<file path="src/rtl/keypad_pkg.sv">
// Shared types and sizing helpers for the matrix keypad scanner.
package keypad_pkg;

  // Scanner FSM states.
  typedef enum logic [1:0] {
    SCAN     = 2'd0,
    DEBOUNCE = 2'd1,
    PRESSED  = 2'd2,
    RELEASE  = 2'd3
  } kp_state_e;

  // Width of the shared press/release debounce counter.
  localparam int DB_CNT_W = 16;

  // Width of a key code able to hold every col*rows+row value (never zero).
  function automatic int code_width(input int rows, input int cols);
    return (rows * cols > 1) ? $clog2(rows * cols) : 1;
  endfunction

  // Width of an index into a set of n items (never zero).
  function automatic int idx_width(input int n);
    return (n > 1) ? $clog2(n) : 1;
  endfunction

endpackage

</file>
<file path="src/rtl/keypad_row_sync.sv">
// Two-flop synchroniser for the asynchronous, active-low row pins.
// Resets to all-ones so no key appears pressed out of reset.
module keypad_row_sync #(
  parameter int ROWS = 4
) (
  input  logic            CLK,
  input  logic            RST,
  input  logic [ROWS-1:0] row_async,
  output logic [ROWS-1:0] row_sync
);

  generate
    for (genvar gi = 0; gi < ROWS; gi++) begin : g_bit
      logic meta_reg;
      logic sync_reg;

      // Per-row two-stage capture of the raw pin.
      always_ff @(posedge CLK) begin
        if (RST) begin
          meta_reg <= 1'b1;
          sync_reg <= 1'b1;
        end else begin
          meta_reg <= row_async[gi];
          sync_reg <= meta_reg;
        end
      end

      assign row_sync[gi] = sync_reg;
    end
  endgenerate

endmodule

</file>
<file path="src/rtl/keypad_scan_ctrl.sv">
// Matrix keypad scanner: drives one column low at a time, debounces a single
// candidate key with a shared counter, reports it on a valid/ready port and
// debounces its release before scanning resumes.
module keypad_scan_ctrl
  import keypad_pkg::*;
#(
  parameter int ROWS     = 4,
  parameter int COLS     = 4,
  parameter int SETTLE   = 16,
  parameter int DB_COUNT = 255,
  parameter int CODE_W   = code_width(ROWS, COLS)
) (
  input  logic              CLK,
  input  logic              RST,
  input  logic [ROWS-1:0]   ROW_IN,
  output logic [COLS-1:0]   COL_OUT,
  output logic [CODE_W-1:0] KEY_CODE,
  output logic              KEY_VALID,
  input  logic              KEY_READY,
  output logic              KEY_HELD
);

  localparam int ROW_W = idx_width(ROWS);
  localparam int COL_W = idx_width(COLS);
  localparam int SET_W = idx_width(SETTLE);

  localparam logic [SET_W-1:0]    SETTLE_LAST = SET_W'(SETTLE - 1);
  localparam logic [DB_CNT_W-1:0] DB_LAST     = DB_CNT_W'(DB_COUNT - 1);
  localparam logic [COL_W-1:0]    COL_LAST    = COL_W'(COLS - 1);

  logic [ROWS-1:0]     row_sync;
  logic [ROWS-1:0]     rows;          // 1 = pressed
  logic [ROW_W-1:0]    low_row;
  logic                cand_pressed;
  logic [COL_W-1:0]    col_inc;

  kp_state_e           state_reg, state_next;
  logic [COL_W-1:0]    col_idx_reg, col_idx_next;
  logic [SET_W-1:0]    settle_cnt_reg, settle_cnt_next;
  logic [DB_CNT_W-1:0] db_cnt_reg, db_cnt_next;
  logic [ROW_W-1:0]    cand_row_reg, cand_row_next;
  logic [COLS-1:0]     col_out_reg, col_out_next;
  logic [CODE_W-1:0]   key_code_reg, key_code_next;
  logic                key_valid_reg, key_valid_next;
  logic                key_held_reg, key_held_next;

  keypad_row_sync #(
    .ROWS(ROWS)
  ) u_row_sync (
    .CLK       (CLK),
    .RST       (RST),
    .row_async (ROW_IN),
    .row_sync  (row_sync)
  );

  assign rows         = ~row_sync;
  assign cand_pressed = rows[cand_row_reg];
  assign col_inc      = (col_idx_reg == COL_LAST) ? '0 : col_idx_reg + 1'b1;

  // Priority encoder: lowest pressed row on the driven column.
  always_comb begin
    low_row = '0;
    for (int i = ROWS - 1; i >= 0; i--) begin
      if (rows[i]) low_row = ROW_W'(i);
    end
  end

  // Column drive is registered from the next column index so it changes on
  // the same edge that starts the new settle window.
  generate
    for (genvar gi = 0; gi < COLS; gi++) begin : g_col
      assign col_out_next[gi] = (col_idx_next != COL_W'(gi));
    end
  endgenerate

  // Next-state, counter and output-register logic.
  always_comb begin
    state_next      = state_reg;
    col_idx_next    = col_idx_reg;
    settle_cnt_next = settle_cnt_reg;
    db_cnt_next     = db_cnt_reg;
    cand_row_next   = cand_row_reg;
    key_code_next   = key_code_reg;
    key_valid_next  = key_valid_reg;
    key_held_next   = key_held_reg;

    unique case (state_reg)
      SCAN: begin
        if (settle_cnt_reg == SETTLE_LAST) begin
          settle_cnt_next = '0;
          if (rows == '0) begin
            col_idx_next = col_inc;
          end else begin
            cand_row_next = low_row;
            db_cnt_next   = '0;
            state_next    = DEBOUNCE;
          end
        end else begin
          settle_cnt_next = settle_cnt_reg + 1'b1;
        end
      end

      DEBOUNCE: begin
        if (cand_pressed) begin
          if (db_cnt_reg == DB_LAST) begin
            key_code_next  = CODE_W'(int'(col_idx_reg) * ROWS + int'(cand_row_reg));
            key_valid_next = 1'b1;
            key_held_next  = 1'b1;
            db_cnt_next    = '0;
            state_next     = PRESSED;
          end else begin
            db_cnt_next = db_cnt_reg + 1'b1;
          end
        end else begin
          // Candidate dropped out: give up and move on to the next column.
          col_idx_next    = col_inc;
          settle_cnt_next = '0;
          db_cnt_next     = '0;
          state_next      = SCAN;
        end
      end

      PRESSED: begin
        if (key_valid_reg && KEY_READY) begin
          key_valid_next = 1'b0;
          db_cnt_next    = '0;
          state_next     = RELEASE;
        end
      end

      RELEASE: begin
        if (cand_pressed) begin
          db_cnt_next = '0;
        end else if (db_cnt_reg == DB_LAST) begin
          key_held_next   = 1'b0;
          col_idx_next    = col_inc;
          settle_cnt_next = '0;
          db_cnt_next     = '0;
          state_next      = SCAN;
        end else begin
          db_cnt_next = db_cnt_reg + 1'b1;
        end
      end

      default: state_next = SCAN;
    endcase
  end

  // State and output registers; reset discards any pending event.
  always_ff @(posedge CLK) begin
    if (RST) begin
      state_reg      <= SCAN;
      col_idx_reg    <= '0;
      settle_cnt_reg <= '0;
      db_cnt_reg     <= '0;
      cand_row_reg   <= '0;
      col_out_reg    <= ~COLS'(1);
      key_code_reg   <= '0;
      key_valid_reg  <= 1'b0;
      key_held_reg   <= 1'b0;
    end else begin
      state_reg      <= state_next;
      col_idx_reg    <= col_idx_next;
      settle_cnt_reg <= settle_cnt_next;
      db_cnt_reg     <= db_cnt_next;
      cand_row_reg   <= cand_row_next;
      col_out_reg    <= col_out_next;
      key_code_reg   <= key_code_next;
      key_valid_reg  <= key_valid_next;
      key_held_reg   <= key_held_next;
    end
  end

  assign COL_OUT   = col_out_reg;
  assign KEY_CODE  = key_code_reg;
  assign KEY_VALID = key_valid_reg;
  assign KEY_HELD  = key_held_reg;

endmodule

</file>
<file path="config.mk">
export PLATFORM = ihp-sg13g2
export DESIGN_NAME = keypad_scan_ctrl
export DESIGN_NICKNAME = d
export VERILOG_FILES = /design/src/rtl/keypad_pkg.sv /design/src/rtl/keypad_row_sync.sv /design/src/rtl/keypad_scan_ctrl.sv
export SDC_FILE = /design/constraint.sdc
export NUM_CORES = 1
export LEC_CHECK = 0
export BUFFER_PORTS_ARGS = -buffer_cell sg13g2_buf_2
export CAP_MARGIN = 20
export CORE_MARGIN = 22
export CORE_UTILIZATION = 55
export CTS_BUF_LIST = sg13g2_buf_4
export CTS_CLUSTER_DIAMETER = 200
export DETAILED_ROUTE_END_ITERATION = 10
export GPL_ROUTABILITY_DRIVEN = 0
export PLACE_DENSITY = 0.73
export REMOVE_ABC_BUFFERS = 1
export SETUP_SLACK_MARGIN = 0.05
export SYNTH_ARGS = -nofsm -noshare
export SYNTH_HDL_FRONTEND = slang
export SYNTH_SLANG_ARGS = --single-unit
export TNS_END_PERCENT = 5
</file>
<file path="constraint.sdc">
create_clock -name CLK -period 3.5 [get_ports CLK]
set_input_delay 0.7 -clock CLK [delete_from_list [all_inputs] [get_ports CLK]]
set_output_delay 0.7 -clock CLK [all_outputs]
set_load 0.01 [all_outputs]
</file>
# Word-level counts from Yosys, hierarchy flattened
# Index checks and enable logic that the tools add are counted.
# totals
elab_cells,96
register_bits,44
in_bits,7
# classes
n_reduce_logical,14
n_mux,40
eq_ne,18
order_cmp,1
add_sub_neg,4
n_bitwise,2
# op_table
cell,count
16-bit 2-to-1 mux,6
16-bit one-hot mux with 4 select lines,1
2-bit 2-to-1 mux,17
2-bit inequality test (second input constant),10
16-bit by 1-bit adder with 16-bit output (second input constant),1
16-bit by 8-bit equality test with 1-bit output (second input constant),1
4-bit 2-to-1 mux,4
4-bit one-hot mux with 3 select lines,1
3-bit AND reduction,3
2-bit one-hot mux with 4 select lines,1
4-bit AND reduction,2
2-bit equality test (second input constant),3
1-bit 2-to-1 mux,6
2-bit one-hot mux with 3 select lines,1
6-bit AND reduction,1
2-bit nonzero test,3
5-bit AND reduction,1
4-bit by 1-bit adder with 4-bit output (second input constant),1
4-bit by 2-bit adder with 4-bit output,1
4-bit equality test (second input constant),1
4-bit zero test,1
4-bit NOT,1
1-bit one-hot mux with 2 select lines,2
2-bit by 3-bit < comparator with 1-bit output (second input constant),1
9 further kinds,9

# Depth between registers and ports, before layout
# Gate-level depths: netlist of run 1.
# depth
word_depth,6
depth_mapped,8
mapped_depth_nobuf,5

# By module
# Synthesis of run 1 repeated with hierarchy kept, for this count alone.
# hier_totals
cells_unflattened,252
hier_area_um2,4154.9
# by_module_without_submodules
mod,area_each_um2,seq_area_each_um2,cells_per_inst,n_inst
keypad_scan_ctrl,3654.1,1763.6,231,1
keypad_row_sync,500.8,391.9,21,1

# Worst setup path after synthesis of run 1
# OpenSTA, ideal clock, no wires.
# synth_timing
kind,input to register
from,input KEY_READY
to,register db_cnt_reg[11]
slack_ns,2.043
arrival_ns,1.331
path_buffers,0
cell_stages,5
cell_sequence,nand3_1 > a21oi_1 > o21ai_1 > or3_1 > a21oi_1
# synth_between
elab_chain_cells,3
# synth_lines
item,line_no,source
start: declaration,keypad_scan_ctrl.sv:19,"input logic KEY_READY,"
1-bit logical AND,keypad_scan_ctrl.sv:124,if (key_valid_reg && KEY_READY) begin
2-bit inequality test (no source line),-,
3-bit AND reduction (no source line),-,
end signal: assignment,keypad_scan_ctrl.sv:165,db_cnt_reg <= db_cnt_next;
end: declaration,keypad_scan_ctrl.sv:40,"logic [DB_CNT_W-1:0] db_cnt_reg, db_cnt_next;"
# No other way between the ends.
# A chain may end at the register's enable or synchronous reset.

# Final worst setup path of run 1
# layout_timing
from,register db_cnt_reg[3]
to,register key_code_reg[0] (netlist: KEY_CODE[0])
# layout_between
elab_chain_cells,2
# layout_lines
item,line_no,source
16-bit by 8-bit equality test with 1-bit output,keypad_scan_ctrl.sv:105,if (db_cnt_reg == DB_LAST) begin
3-bit AND reduction (no source line),-,
end signal: assignment,keypad_scan_ctrl.sv:168,key_code_reg <= key_code_next;
end: declaration,keypad_scan_ctrl.sv:43,"logic [CODE_W-1:0] key_code_reg, key_code_next;"
# No other way between the ends.

==> flow_metrics.env, run 1 <==
export IMPL_fin_worst_skew_ns=0.002936
export IMPL_cp_slowest_cell="nand4_1"
export IMPL_finalCriticalPeriod_ns=1.597
export IMPL_clk_latency_ns=0.23
export IMPL_core_area_um2=7185
export IMPL_synth_top_flop_cell="dfrbpq_1"
export IMPL_clkTransAtPathRegs_ns=0.04
export IMPL_critPathLaunchType="flip-flop"
export IMPL_grt_overflow=0
export IMPL_yosys_top_cells_area="dfrbpq_1 52%, a21oi_1 5.9%, o21ai_1 4.2%"
export IMPL_fin_util=0.6548
export IMPL_hold_path_class="flip-flop to flip-flop"
export IMPL_num_rows=22
export IMPL_critPathBufInv=0
export IMPL_min_period_over_period=0.4563
export IMPL_drt_vias_per_instance=5.784
export IMPL_crit_chain="and4_1 -> and2_1 -> nand4_1 -> mux2_1 -> and2_1"
export IMPL_tns_ns=0
export IMPL_synth_most_common_cell="dfrbpq_1"
export IMPL_cts_resized=0
export IMPL_worstMarginPinSlew_ns=0.4433
export IMPL_crit_type="flip-flop to flip-flop"
export IMPL_synth_top_area_frac=0.5197
export IMPL_timing_fmax_ghz=0.6262
export IMPL_die_x_um=130.8
export IMPL_postCtsHoldBufs=0
export IMPL_busiest_layer="Metal2"
export IMPL_start_util=0.5773
export IMPL_drive_gt1_frac=0.08571
export IMPL_worstPathArrival_ns=1.71
export IMPL_portBuffers=16
export IMPL_antenna_found_initial=0
export IMPL_fp_dieH_um=130.8
export IMPL_cp_slowest_stage_delay_ns=0.42
export IMPL_grtUsagemetal2=0.1335
export IMPL_post_dp_hpwl_um=4631
export IMPL_ios=17
export IMPL_slew_viol_final=0
export IMPL_dieArea_um2=17120
export IMPL_dr_total_vias=1822
export IMPL_setup_viol_count_final=0
export IMPL_cp_end_kind="flip-flop"
export IMPL_wl_um=6224
export IMPL_ys_ff_latch=44
export IMPL_largest_reg_flops=16
export IMPL_gr_usage_metal4=0
export IMPL_yosys_area_top_type="dfrbpq_1"
export IMPL_dpl_cell_area_um2=4552
export IMPL_crit_path_frequent_cell="and2_1"
export IMPL_finalHoldViolCount=0
export IMPL_wl_per_cell_um=19.76
export IMPL_status="finished, final reports clean"
export IMPL_yosys_top_cells_count="44 x dfrbpq_1, 27 x a21oi_1, 19 x o21ai_1"
export IMPL_slew_headroom=0.8232
export IMPL_syn_avg_cell_area_um2=16.72
export IMPL_area_growth_pct=13.43
export IMPL_tap_cell_count=0
export IMPL_yosysWarnings=1
export IMPL_cp_required_ns=3.61
export IMPL_cts_tree="built"
export IMPL_clock_sinks=44
export IMPL_grt_use_metal3=0.08327
export IMPL_antenna_cells=0
export IMPL_cts_setup_buffers=0
export IMPL_path_delay_family="simple AND/OR/NAND/NOR gates"
export IMPL_vdd_drop_max_v=0.001511
export IMPL_rsz0062_at_grt="false"
export IMPL_grt_pass1_vias=1822
export IMPL_drv_fanout=0
export IMPL_drc_errors=0
export IMPL_fin_area_um2=4705
export IMPL_grt_pass1_wl_um=10400
export IMPL_worstPathMaxFanout=8
export IMPL_drv_cap=0
export IMPL_cts_buffers=9
export IMPL_grt_usage=0.05266
export IMPL_synth_area_um2=4148
export IMPL_ys_seq_area_frac=0.5197
export IMPL_clock_path_buffers=2
export IMPL_firstDrtPassIters=5
export IMPL_ys_types=31
export IMPL_synth_cells=248
export IMPL_htree_levels=3
export IMPL_ant_nets=0
export IMPL_leakagePower_uw=0.1708
export IMPL_drt_iter0_markers=48
export IMPL_nets=320
export IMPL_fillers=377
export IMPL_power_density_nw_per_um2=192.4
export IMPL_clockRootBuffer="buf_4"
export IMPL_grt_max_degree=9
## placed cells by master (no fill, tap or decap), types with 5 or more instances in the layout
| cell | Yosys | routed |
|---|---|---|
| buf_2 | 5 | 16 |
| inv_1 | 10 | 14 |
| or3_1 | 9 | 9 |
| a21oi_1 | 27 | 27 |
| xnor2_1 | 5 | 5 |
| nor3_1 | 8 | 8 |
| nand3_1 | 12 | 12 |
| buf_1 | 6 | 7 |
| a221oi_1 | 5 | 5 |
| o21ai_1 | 19 | 19 |
| tiehi | 1 | 44 |
| or2_1 | 11 | 11 |
| nor2_1 | 18 | 18 |
| buf_4 | 1 | 9 |
| dfrbpq_1 | 44 | 44 |
| and2_1 | 11 | 11 |
| nand2_1 | 15 | 15 |
| nand4_1 | 13 | 13 |
## cell type report
type,instances,area [um2],share of cell area
multi-input combinational,181,1827,0.3884
sequential,44,2156,0.4582
clock inverter,4,21.77,0.004628
inverter,10,54.43,0.01157
tie,44,319.3,0.06788
clock buffer,9,130.6,0.02777
timing repair buffer,23,196.0,0.04165
## path summary, 6_finish.rpt
check,start,endpoint,slack (ns),depth (start not counted)
worst max register to register,db_cnt_reg[3]$_SDFFE_PP0P_,KEY_CODE[0]$_SDFFE_PP0P_,1.90,5
worst min register to register,u_row_sync.g_bit[0].meta_reg$_SDFF_PP1_,u_row_sync.g_bit[0].sync_reg$_SDFF_PP1_,0.29,1
worst max-delay path,db_cnt_reg[3]$_SDFFE_PP0P_,KEY_CODE[0]$_SDFFE_PP0P_,1.90,5
worst min-delay path,u_row_sync.g_bit[0].meta_reg$_SDFF_PP1_,u_row_sync.g_bit[0].sync_reg$_SDFF_PP1_,0.29,1
## per-layer routing
layer / wire, um / up-vias
Metal5: 0 / -
Metal4: 118 / 0
Metal3: 2827 / 34
Metal2: 3278 / 783
Metal1: - / 1005
## per-stage QoR
stage	setup WS, ns	hold WS (ns)	total power (uW)	cells
final	1.903	0.2880	905.3	315
after global routing	1.770	0.2981	933.0	315
after CTS	1.899	0.2910	911.2	315
after detailed placement	1.785	0.2748	705.0	302
after global placement	1.829	0.2687	704.4	302
after floorplan	2.038	0.2664	696.5	279
## cell families (layout without fill, tap and decap cells)
kind of cell,Yosys count,after routing,share of synthesized area
multiplexers,4,4,0.02231
flip-flops,44,44,0.5197
other,1,44,0.001750
AO/OA/AOI/OAI,56,56,0.1325
buffers and inverters,22,46,0.03806
XOR/XNOR,6,6,0.02100
AND/OR/NAND/NOR,115,115,0.2647
## where the power goes
part	internal, uW	switching, uW	total (uW)
logic	7.23	15.3	22.6
clock network	97.9	110	208
registers	672	2.85	675
(Power assumes the default switching activity.)
==> run 2, diff against run 1 <==
PLACE_DENSITY = 0.76   (was 0.73)
clock period = 1.4 ns   (was 3.5 ns; I/O delays follow)
==> run 2 against run 1 <==
  * Setup slack worse by 1.8 ns
  * Clock-buffer cell count stayed put
  * Sequential cell count stayed put
  * Final cell count is 4.1% higher
  * Clock skew is 0.0054 ns higher
  * Sequential power grew to 2.5 times the previous value
  * First-iteration DRC count is 79% higher
  * Register-to-register slack worse by 1.8 ns
  * Non-clock buffer count is 13 higher
==> flow_metrics.env, run 2 (synthesis gave the netlist of run 1 again) <==
export IMPL_fp_dieH_um=130.8
export IMPL_cp_end_kind="flip-flop"
export IMPL_cts_buffers=9
export IMPL_status="finished, final reports clean"
export IMPL_clkTransAtPathRegs_ns=0.04
export IMPL_portBuffers=16
export IMPL_tap_cell_count=0
export IMPL_clock_path_buffers=2
export IMPL_area_growth_pct=15.97
export IMPL_power_frac_comb=0.027
export IMPL_grt_pass1_wl_um=10920
export IMPL_setup_viol_count_final=0
export IMPL_grt_max_degree=9
export IMPL_timing_fmax_ghz=0.7849
export IMPL_finalHoldViolCount=0
export IMPL_power_internal_uw=1943
export IMPL_fin_worst_skew_ns=0.008348
export IMPL_clk_latency_ns=0.23
export IMPL_cp_slowest_stage_delay_ns=0.29
export IMPL_place_inst=314
export IMPL_finalCriticalPeriod_ns=1.274
export IMPL_die_x_um=130.8
export IMPL_pwr_share_seq=0.743
export IMPL_grt_overflow=0
export IMPL_largest_reg_flops=16
export IMPL_dr_total_vias=1855
export IMPL_post_dp_hpwl_um=5069
export IMPL_crit_chain="mux4_1 -> buf_2 -> and2_1 -> o21ai_1 -> nand2_1 -> a221oi_1"
export IMPL_cts_tree="built"
export IMPL_nets=333
export IMPL_drv_fanout=0
export IMPL_wl_metal2_um=3566
export IMPL_crit_type="flip-flop to flip-flop"
export IMPL_slew_headroom=0.8850
export IMPL_tns_ns=0
export IMPL_leakagePower_uw=0.1675
export IMPL_antenna_found_initial=0
export IMPL_slew_viol_final=0
export IMPL_drv_cap=0
export IMPL_cp_slowest_cell="mux4_1"
export IMPL_p_clk_frac=0.230
export IMPL_firstDrtPassIters=4
export IMPL_power_density_nw_per_um2=471.8
export IMPL_cp_required_ns=1.49
export IMPL_rsz0062_at_grt="true"
export IMPL_drc_errors=0
export IMPL_start_util=0.5773
export IMPL_worstPathMaxFanout=5
export IMPL_worstMarginPinSlew_ns=0.2883
export IMPL_swShare=0.1437
export IMPL_num_rows=22
export IMPL_ant_nets=0
export IMPL_ios=17
export IMPL_final_cell_mix="44 x dfrbpq_1, 44 x tiehi, 27 x a21oi_1, 20 x buf_2, 19 x o21ai_1"
export IMPL_seq_area_um2=2156
export IMPL_grt_usage=0.05580
export IMPL_critPathLaunchType="flip-flop"
export IMPL_power_total_uw=2270
export IMPL_dr_wl_metal3_um=2863
export IMPL_p_sw_uw=326.2
export IMPL_dieArea_um2=17120
export IMPL_drt_iter0_markers=86
export IMPL_dr_wl_metal4_um=176
export IMPL_multi_input_comb_area_um2=1831
export IMPL_drt_vias_per_instance=5.655
export IMPL_htree_levels=3
export IMPL_min_period_over_period=0.9100
export IMPL_antenna_cells=0
export IMPL_top_layer_used="Metal4"
export IMPL_worstPathArrival_ns=1.36
export IMPL_fillers=365
export IMPL_wl_per_cell_um=20.14
export IMPL_grt_pass1_vias=1870
export IMPL_vdd_drop_max_v=0.004521
export IMPL_wl_um=6606
export IMPL_clockRootBuffer="buf_4"
export IMPL_drive_gt1_frac=0.1006
export IMPL_hold_path_class="input port to flip-flop"
export IMPL_instances_no_fill=328
export IMPL_core_area_um2=7185
export IMPL_clock_sinks=44
-- run 2: metal layers --
layer | vias up | global-route usage
Metal5 | - | 0
Metal4 | 0 | 0
Metal3 | 29 | 0.08591
Metal2 | 793 | 0.1446
Metal1 | 1033 | -
-- run 2: timing repair --
item / 4_1_cts / 5_1_grt
hold buffers: 0 / 0
setup endpoints to repair: 0 / 9
resized for setup: 0 / 3
setup buffers: 0 / 1
-- run 2: cell type report --
| class | count | share of cell area |
|---|---|---|
| inverters | 10 | 0.01132 |
| clock buffers | 9 | 0.02716 |
| tie cells | 44 | 0.06639 |
| flip-flops and latches | 44 | 0.4481 |
| repair buffers | 36 | 0.06186 |
| clock inverters | 4 | 0.004527 |
| multi-input cells | 181 | 0.3806 |
-- run 2: final timing paths --
kind,cells past startpoint,end,slack [ns],from
worst max-delay path,6,COL_OUT[0]$_SDFF_PP0_,0.13,cand_row_reg[0]$_SDFFE_PP0P_
worst min-delay path,2,u_row_sync.g_bit[3].meta_reg$_SDFF_PP1_,0.21,ROW_IN[3]
worst min register to register,1,u_row_sync.g_bit[1].sync_reg$_SDFF_PP1_,0.29,u_row_sync.g_bit[1].meta_reg$_SDFF_PP1_
worst max register to register,6,COL_OUT[0]$_SDFF_PP0_,0.13,cand_row_reg[0]$_SDFFE_PP0P_
-- run 2: through the flow --
step | setup WS [ns] | area (um2) | hold WS, ns | utilization
after floorplan | 0.1004 | 4356 | 0.2664 | -
after global placement | 0.1405 | 4645 | 0.2700 | 0.6465
after detailed placement | 0.1027 | 4645 | 0.2745 | 0.6465
after CTS | 0.08914 | 4797 | 0.2006 | 0.6677
after global routing | 0.04528 | 4810 | 0.1855 | 0.6694
final | 0.1260 | 4810 | 0.2115 | 0.6694
-- run 2: power by group through the flow --
stage / Sequential, uW / Clock (uW) / Combinational, uW
after floorplan: 1710 / 0 / 36.0
after global placement: 1710 / 0 / 56.4
after detailed placement: 1710 / 0 / 57.8
after CTS: 1690 / 541 / 58.5
after global routing: 1680 / 590 / 68.5
final: 1690 / 522 / 60.6
-- run 2: worst max-delay path, delay by kind of cell (launching register included) --
| family | cells | cell delay (ns) |
|---|---|---|
| AOI/OAI and AO/OA | 2 | 0.31 |
| buffers and inverters | 1 | 0.12 |
| DFF | 1 | 0.22 |
| muxes | 1 | 0.29 |
| and+or+nand+nor | 2 | 0.20 |
==> run 3, diff against run 2 <==
SYNTH_HIERARCHICAL = 1   (was default)
==> run 3 against run 2 <==
  * Power increased by 0.86%
  * Synthesized cell count increased by 1.6%
  * Area after synthesis increased by 0.17%
  * Sequential power about the same
  * First-iteration DRC count increased by 14%
  * Die area increased by 0.11%
  * Utilization increased by 1.4 points
  * Setup slack got worse by 0.057 ns
  * Register-to-register slack got worse by 0.06 ns
  * Final cell count increased by 4.3%
  * Largest power group unchanged
==> flow_metrics.env, run 3 <==
export IMPL_hold_depth=2
export IMPL_vdd_drop_max_v=0.003690
export IMPL_drc_errors=0
export IMPL_critPathBufInv=2
export IMPL_synth_area_um2=4155
export IMPL_firstDrtPassIters=4
export IMPL_worstMarginPinSlew_ns=0.3055
export IMPL_rsz0062_at_grt="true"
export IMPL_finalHoldViolCount=0
export IMPL_synth_cells=252
export IMPL_final_cell_mix="44 x dfrbpq_1, 44 x tiehi, 29 x a21oi_1, 28 x buf_1, 22 x o21ai_1"
export IMPL_muxShareOfSynthArea=0.02664
export IMPL_power_total_uw=2289
export IMPL_nets=347
export IMPL_setup_viol_count_final=0
export IMPL_clock_path_buffers=2
export IMPL_worstSetupEndpoint="col_idx_reg[1]$_SDFF_PP0_"
export IMPL_worstPathMaxFanout=6
export IMPL_portBuffers=16
export IMPL_power_internal_uw=1957
export IMPL_synth_top_flop_cell="dfrbpq_1"
export IMPL_startpoint="u_row_sync/g_bit[1].sync_reg$_SDFF_PP1_"
export IMPL_die_x_um=130.9
export IMPL_ff2ff_path_depth=7
export IMPL_cp_slowest_stage_delay_ns=0.23
export IMPL_worstPathArrival_ns=1.44
export IMPL_dieArea_um2=17140
export IMPL_fin_ws_ns=0.06877
export IMPL_cts_buffers=9
export IMPL_timing_hold_ws_ns=0.2185
export IMPL_start_util=0.5783
export IMPL_min_period_over_period=0.9509
export IMPL_post_dp_hpwl_um=5189
export IMPL_grt_pass1_wl_um=11260
export IMPL_synth_top_area_frac=0.5188
export IMPL_area_growth_pct=18.17
export IMPL_cp_depth=7
export IMPL_dr_wl_metal3_um=2811
export IMPL_wl_metal2_um=3611
export IMPL_yosys_top_cells_area="dfrbpq_1 52%, a21oi_1 6.3%, o21ai_1 4.8%"
export IMPL_postCtsHoldBufs=0
export IMPL_cp_slowest_cell="dfrbpq_1"
export IMPL_clkTransAtPathRegs_ns=0.04
export IMPL_clk_latency_ns=0.23
export IMPL_wl_um=6661
export IMPL_path_delay_family="simple AND/OR/NAND/NOR gates"
export IMPL_power_frac_comb=0.035
export IMPL_num_rows=22
export IMPL_yosys_top_cells_count="44 x dfrbpq_1, 29 x a21oi_1, 22 x o21ai_1"
export IMPL_crit_type="flip-flop to flip-flop"
export IMPL_ys_ff_latch=44
export IMPL_tns_ns=0
export IMPL_drv_cap=0
export IMPL_synth_most_common_cell="dfrbpq_1"
export IMPL_p_clk_frac=0.226
export IMPL_grt_pass1_vias=1948
export IMPL_multi_input_comb_area_um2=1829
export IMPL_leakagePower_uw=0.1607
export IMPL_grt_overflow=0
export IMPL_power_density_nw_per_um2=466.2
export IMPL_cp_end_kind="flip-flop"
export IMPL_yosys_area_top_type="dfrbpq_1"
export IMPL_slew_headroom=0.8781
export IMPL_core_area_um2=7185
export IMPL_ant_nets=0
export IMPL_ys_seq_area_frac=0.5188
export IMPL_antenna_cells=0
export IMPL_dr_total_vias=1936
export IMPL_fp_dieH_um=130.9
export IMPL_r2r_slack_ns=0.07
export IMPL_seq_area_um2=2156
export IMPL_ys_types=31
export IMPL_pwr_share_seq=0.740
export IMPL_antenna_found_initial=0
export IMPL_syn_avg_cell_area_um2=16.49
export IMPL_status="finished, final reports clean"
export IMPL_place_inst=325
export IMPL_pre_cts_ws_ns=0.02429
export IMPL_drt_vias_per_instance=5.661
export IMPL_yosys_area_share_simple=0.2336
export IMPL_hold_path_class="input port to flip-flop"
export IMPL_swShare=0.1451
export IMPL_dr_wl_metal4_um=227
export IMPL_crit_path_frequent_cell="buf_1"
export IMPL_p_sw_uw=332.2
export IMPL_grt_usage=0.05691
export IMPL_r2r_start="u_row_sync/g_bit[1].sync_reg$_SDFF_PP1_"
export IMPL_slew_viol_final=0
export IMPL_timing_fmax_ghz=0.7512
export IMPL_tap_cell_count=0
export IMPL_ios=17
export IMPL_synth_compound_area_share=0.1554
export IMPL_drive_gt1_frac=0.09357
export IMPL_yosys_area_share_xor_xnor=0.02096
export IMPL_clockRootBuffer="buf_4"
export IMPL_htree_levels=3
export IMPL_wl_per_cell_um=19.48
export IMPL_cts_tree="built"
export IMPL_grt_max_degree=9
export IMPL_finalCriticalPeriod_ns=1.331
export IMPL_drt_iter0_markers=98
export IMPL_cp_required_ns=1.51
export IMPL_crit_chain="mux4_1 -> buf_1 -> buf_1 -> and2_1 -> or2_1 -> and3_1 -> mux2_1"
export IMPL_fin_worst_skew_ns=0.007770
export IMPL_drv_fanout=0
export IMPL_instances_no_fill=342
export IMPL_critPathLaunchType="flip-flop"
export IMPL_timing_rr_end="col_idx_reg[1]$_SDFF_PP0_"
export IMPL_synth_comb_area_leader="simple AND/OR/NAND/NOR gates"
export IMPL_largest_reg_flops=16
export IMPL_clock_sinks=44
export IMPL_fillers=358
export IMPL_yosysWarnings=4
==> run 3: layout make-up <==
class,instances,area share
inverter,16,0.01774
tie,44,0.06504
clock buffer,9,0.02661
multi-input combinational,179,0.3725
timing repair buffer,46,0.07465
clock inverter,4,0.004435
sequential,44,0.4390
==> run 3: how the worst min path moves through the flow <==
stage / from / to / slack (ns)
final: ROW_IN[1] / u_row_sync/g_bit[1].meta_reg$_SDFF_PP1_ / 0.22
after global routing: ROW_IN[2] / u_row_sync/g_bit[2].meta_reg$_SDFF_PP1_ / 0.19
after CTS: ROW_IN[1] / u_row_sync/g_bit[1].meta_reg$_SDFF_PP1_ / 0.21
after detailed placement: u_row_sync/g_bit[3].meta_reg$_SDFF_PP1_ / u_row_sync/g_bit[3].sync_reg$_SDFF_PP1_ / 0.27
after global placement: u_row_sync/g_bit[3].meta_reg$_SDFF_PP1_ / u_row_sync/g_bit[3].sync_reg$_SDFF_PP1_ / 0.27
after floorplan: db_cnt_reg[7]$_SDFFE_PP0P_ / db_cnt_reg[7]$_SDFFE_PP0P_ / 0.26
==> run 3: metal layers <==
metal	vias up	GRT usage	part of all wire
Metal1	1058	-	-
Metal2	827	0.1489	0.54
Metal5	-	0	0.0017
Metal4	3	0.0002697	0.034
Metal3	48	0.08632	0.42
==> run 3: timing repair <==
item	4_1_cts	5_1_grt
pin swaps	1	1
setup buffers	1	3
setup endpoints to repair	5	20
gates resized for setup	0	3
cloned	0	0
hold endpoints to repair	0	0
==> run 3: through the flow <==
| step | area [um2] | utilization |
|---|---|---|
| global route | 4910 | 0.6833 |
| floorplan | 4376 | - |
| finish | 4910 | 0.6833 |
| detailed placement | 4710 | 0.6556 |
| global placement | 4710 | 0.6556 |
| CTS | 4872 | 0.6780 |
==> run 3: cell families (layout without fill, tap and decap cells) <==
| group | Yosys count | count (layout) |
|---|---|---|
| AND/OR/NAND/NOR | 103 | 103 |
| AO/OA/AOI/OAI | 65 | 65 |
| buffers and inverters | 27 | 75 |
| multiplexers | 5 | 5 |
| XOR/XNOR | 6 | 6 |
| other | 2 | 44 |
| flip-flops | 44 | 44 |
==> run 3: power groups by stage <==
stage | registers, uW | clock network, uW | logic, uW
2_1_floorplan | 1710 | 0 | 45.3
4_1_cts | 1690 | 539 | 76.7
3_3_place_gp | 1710 | 0 | 74.3
6_report | 1690 | 516 | 79.5
5_1_grt | 1690 | 588 | 90.2
3_5_place_dp | 1710 | 0 | 76.1
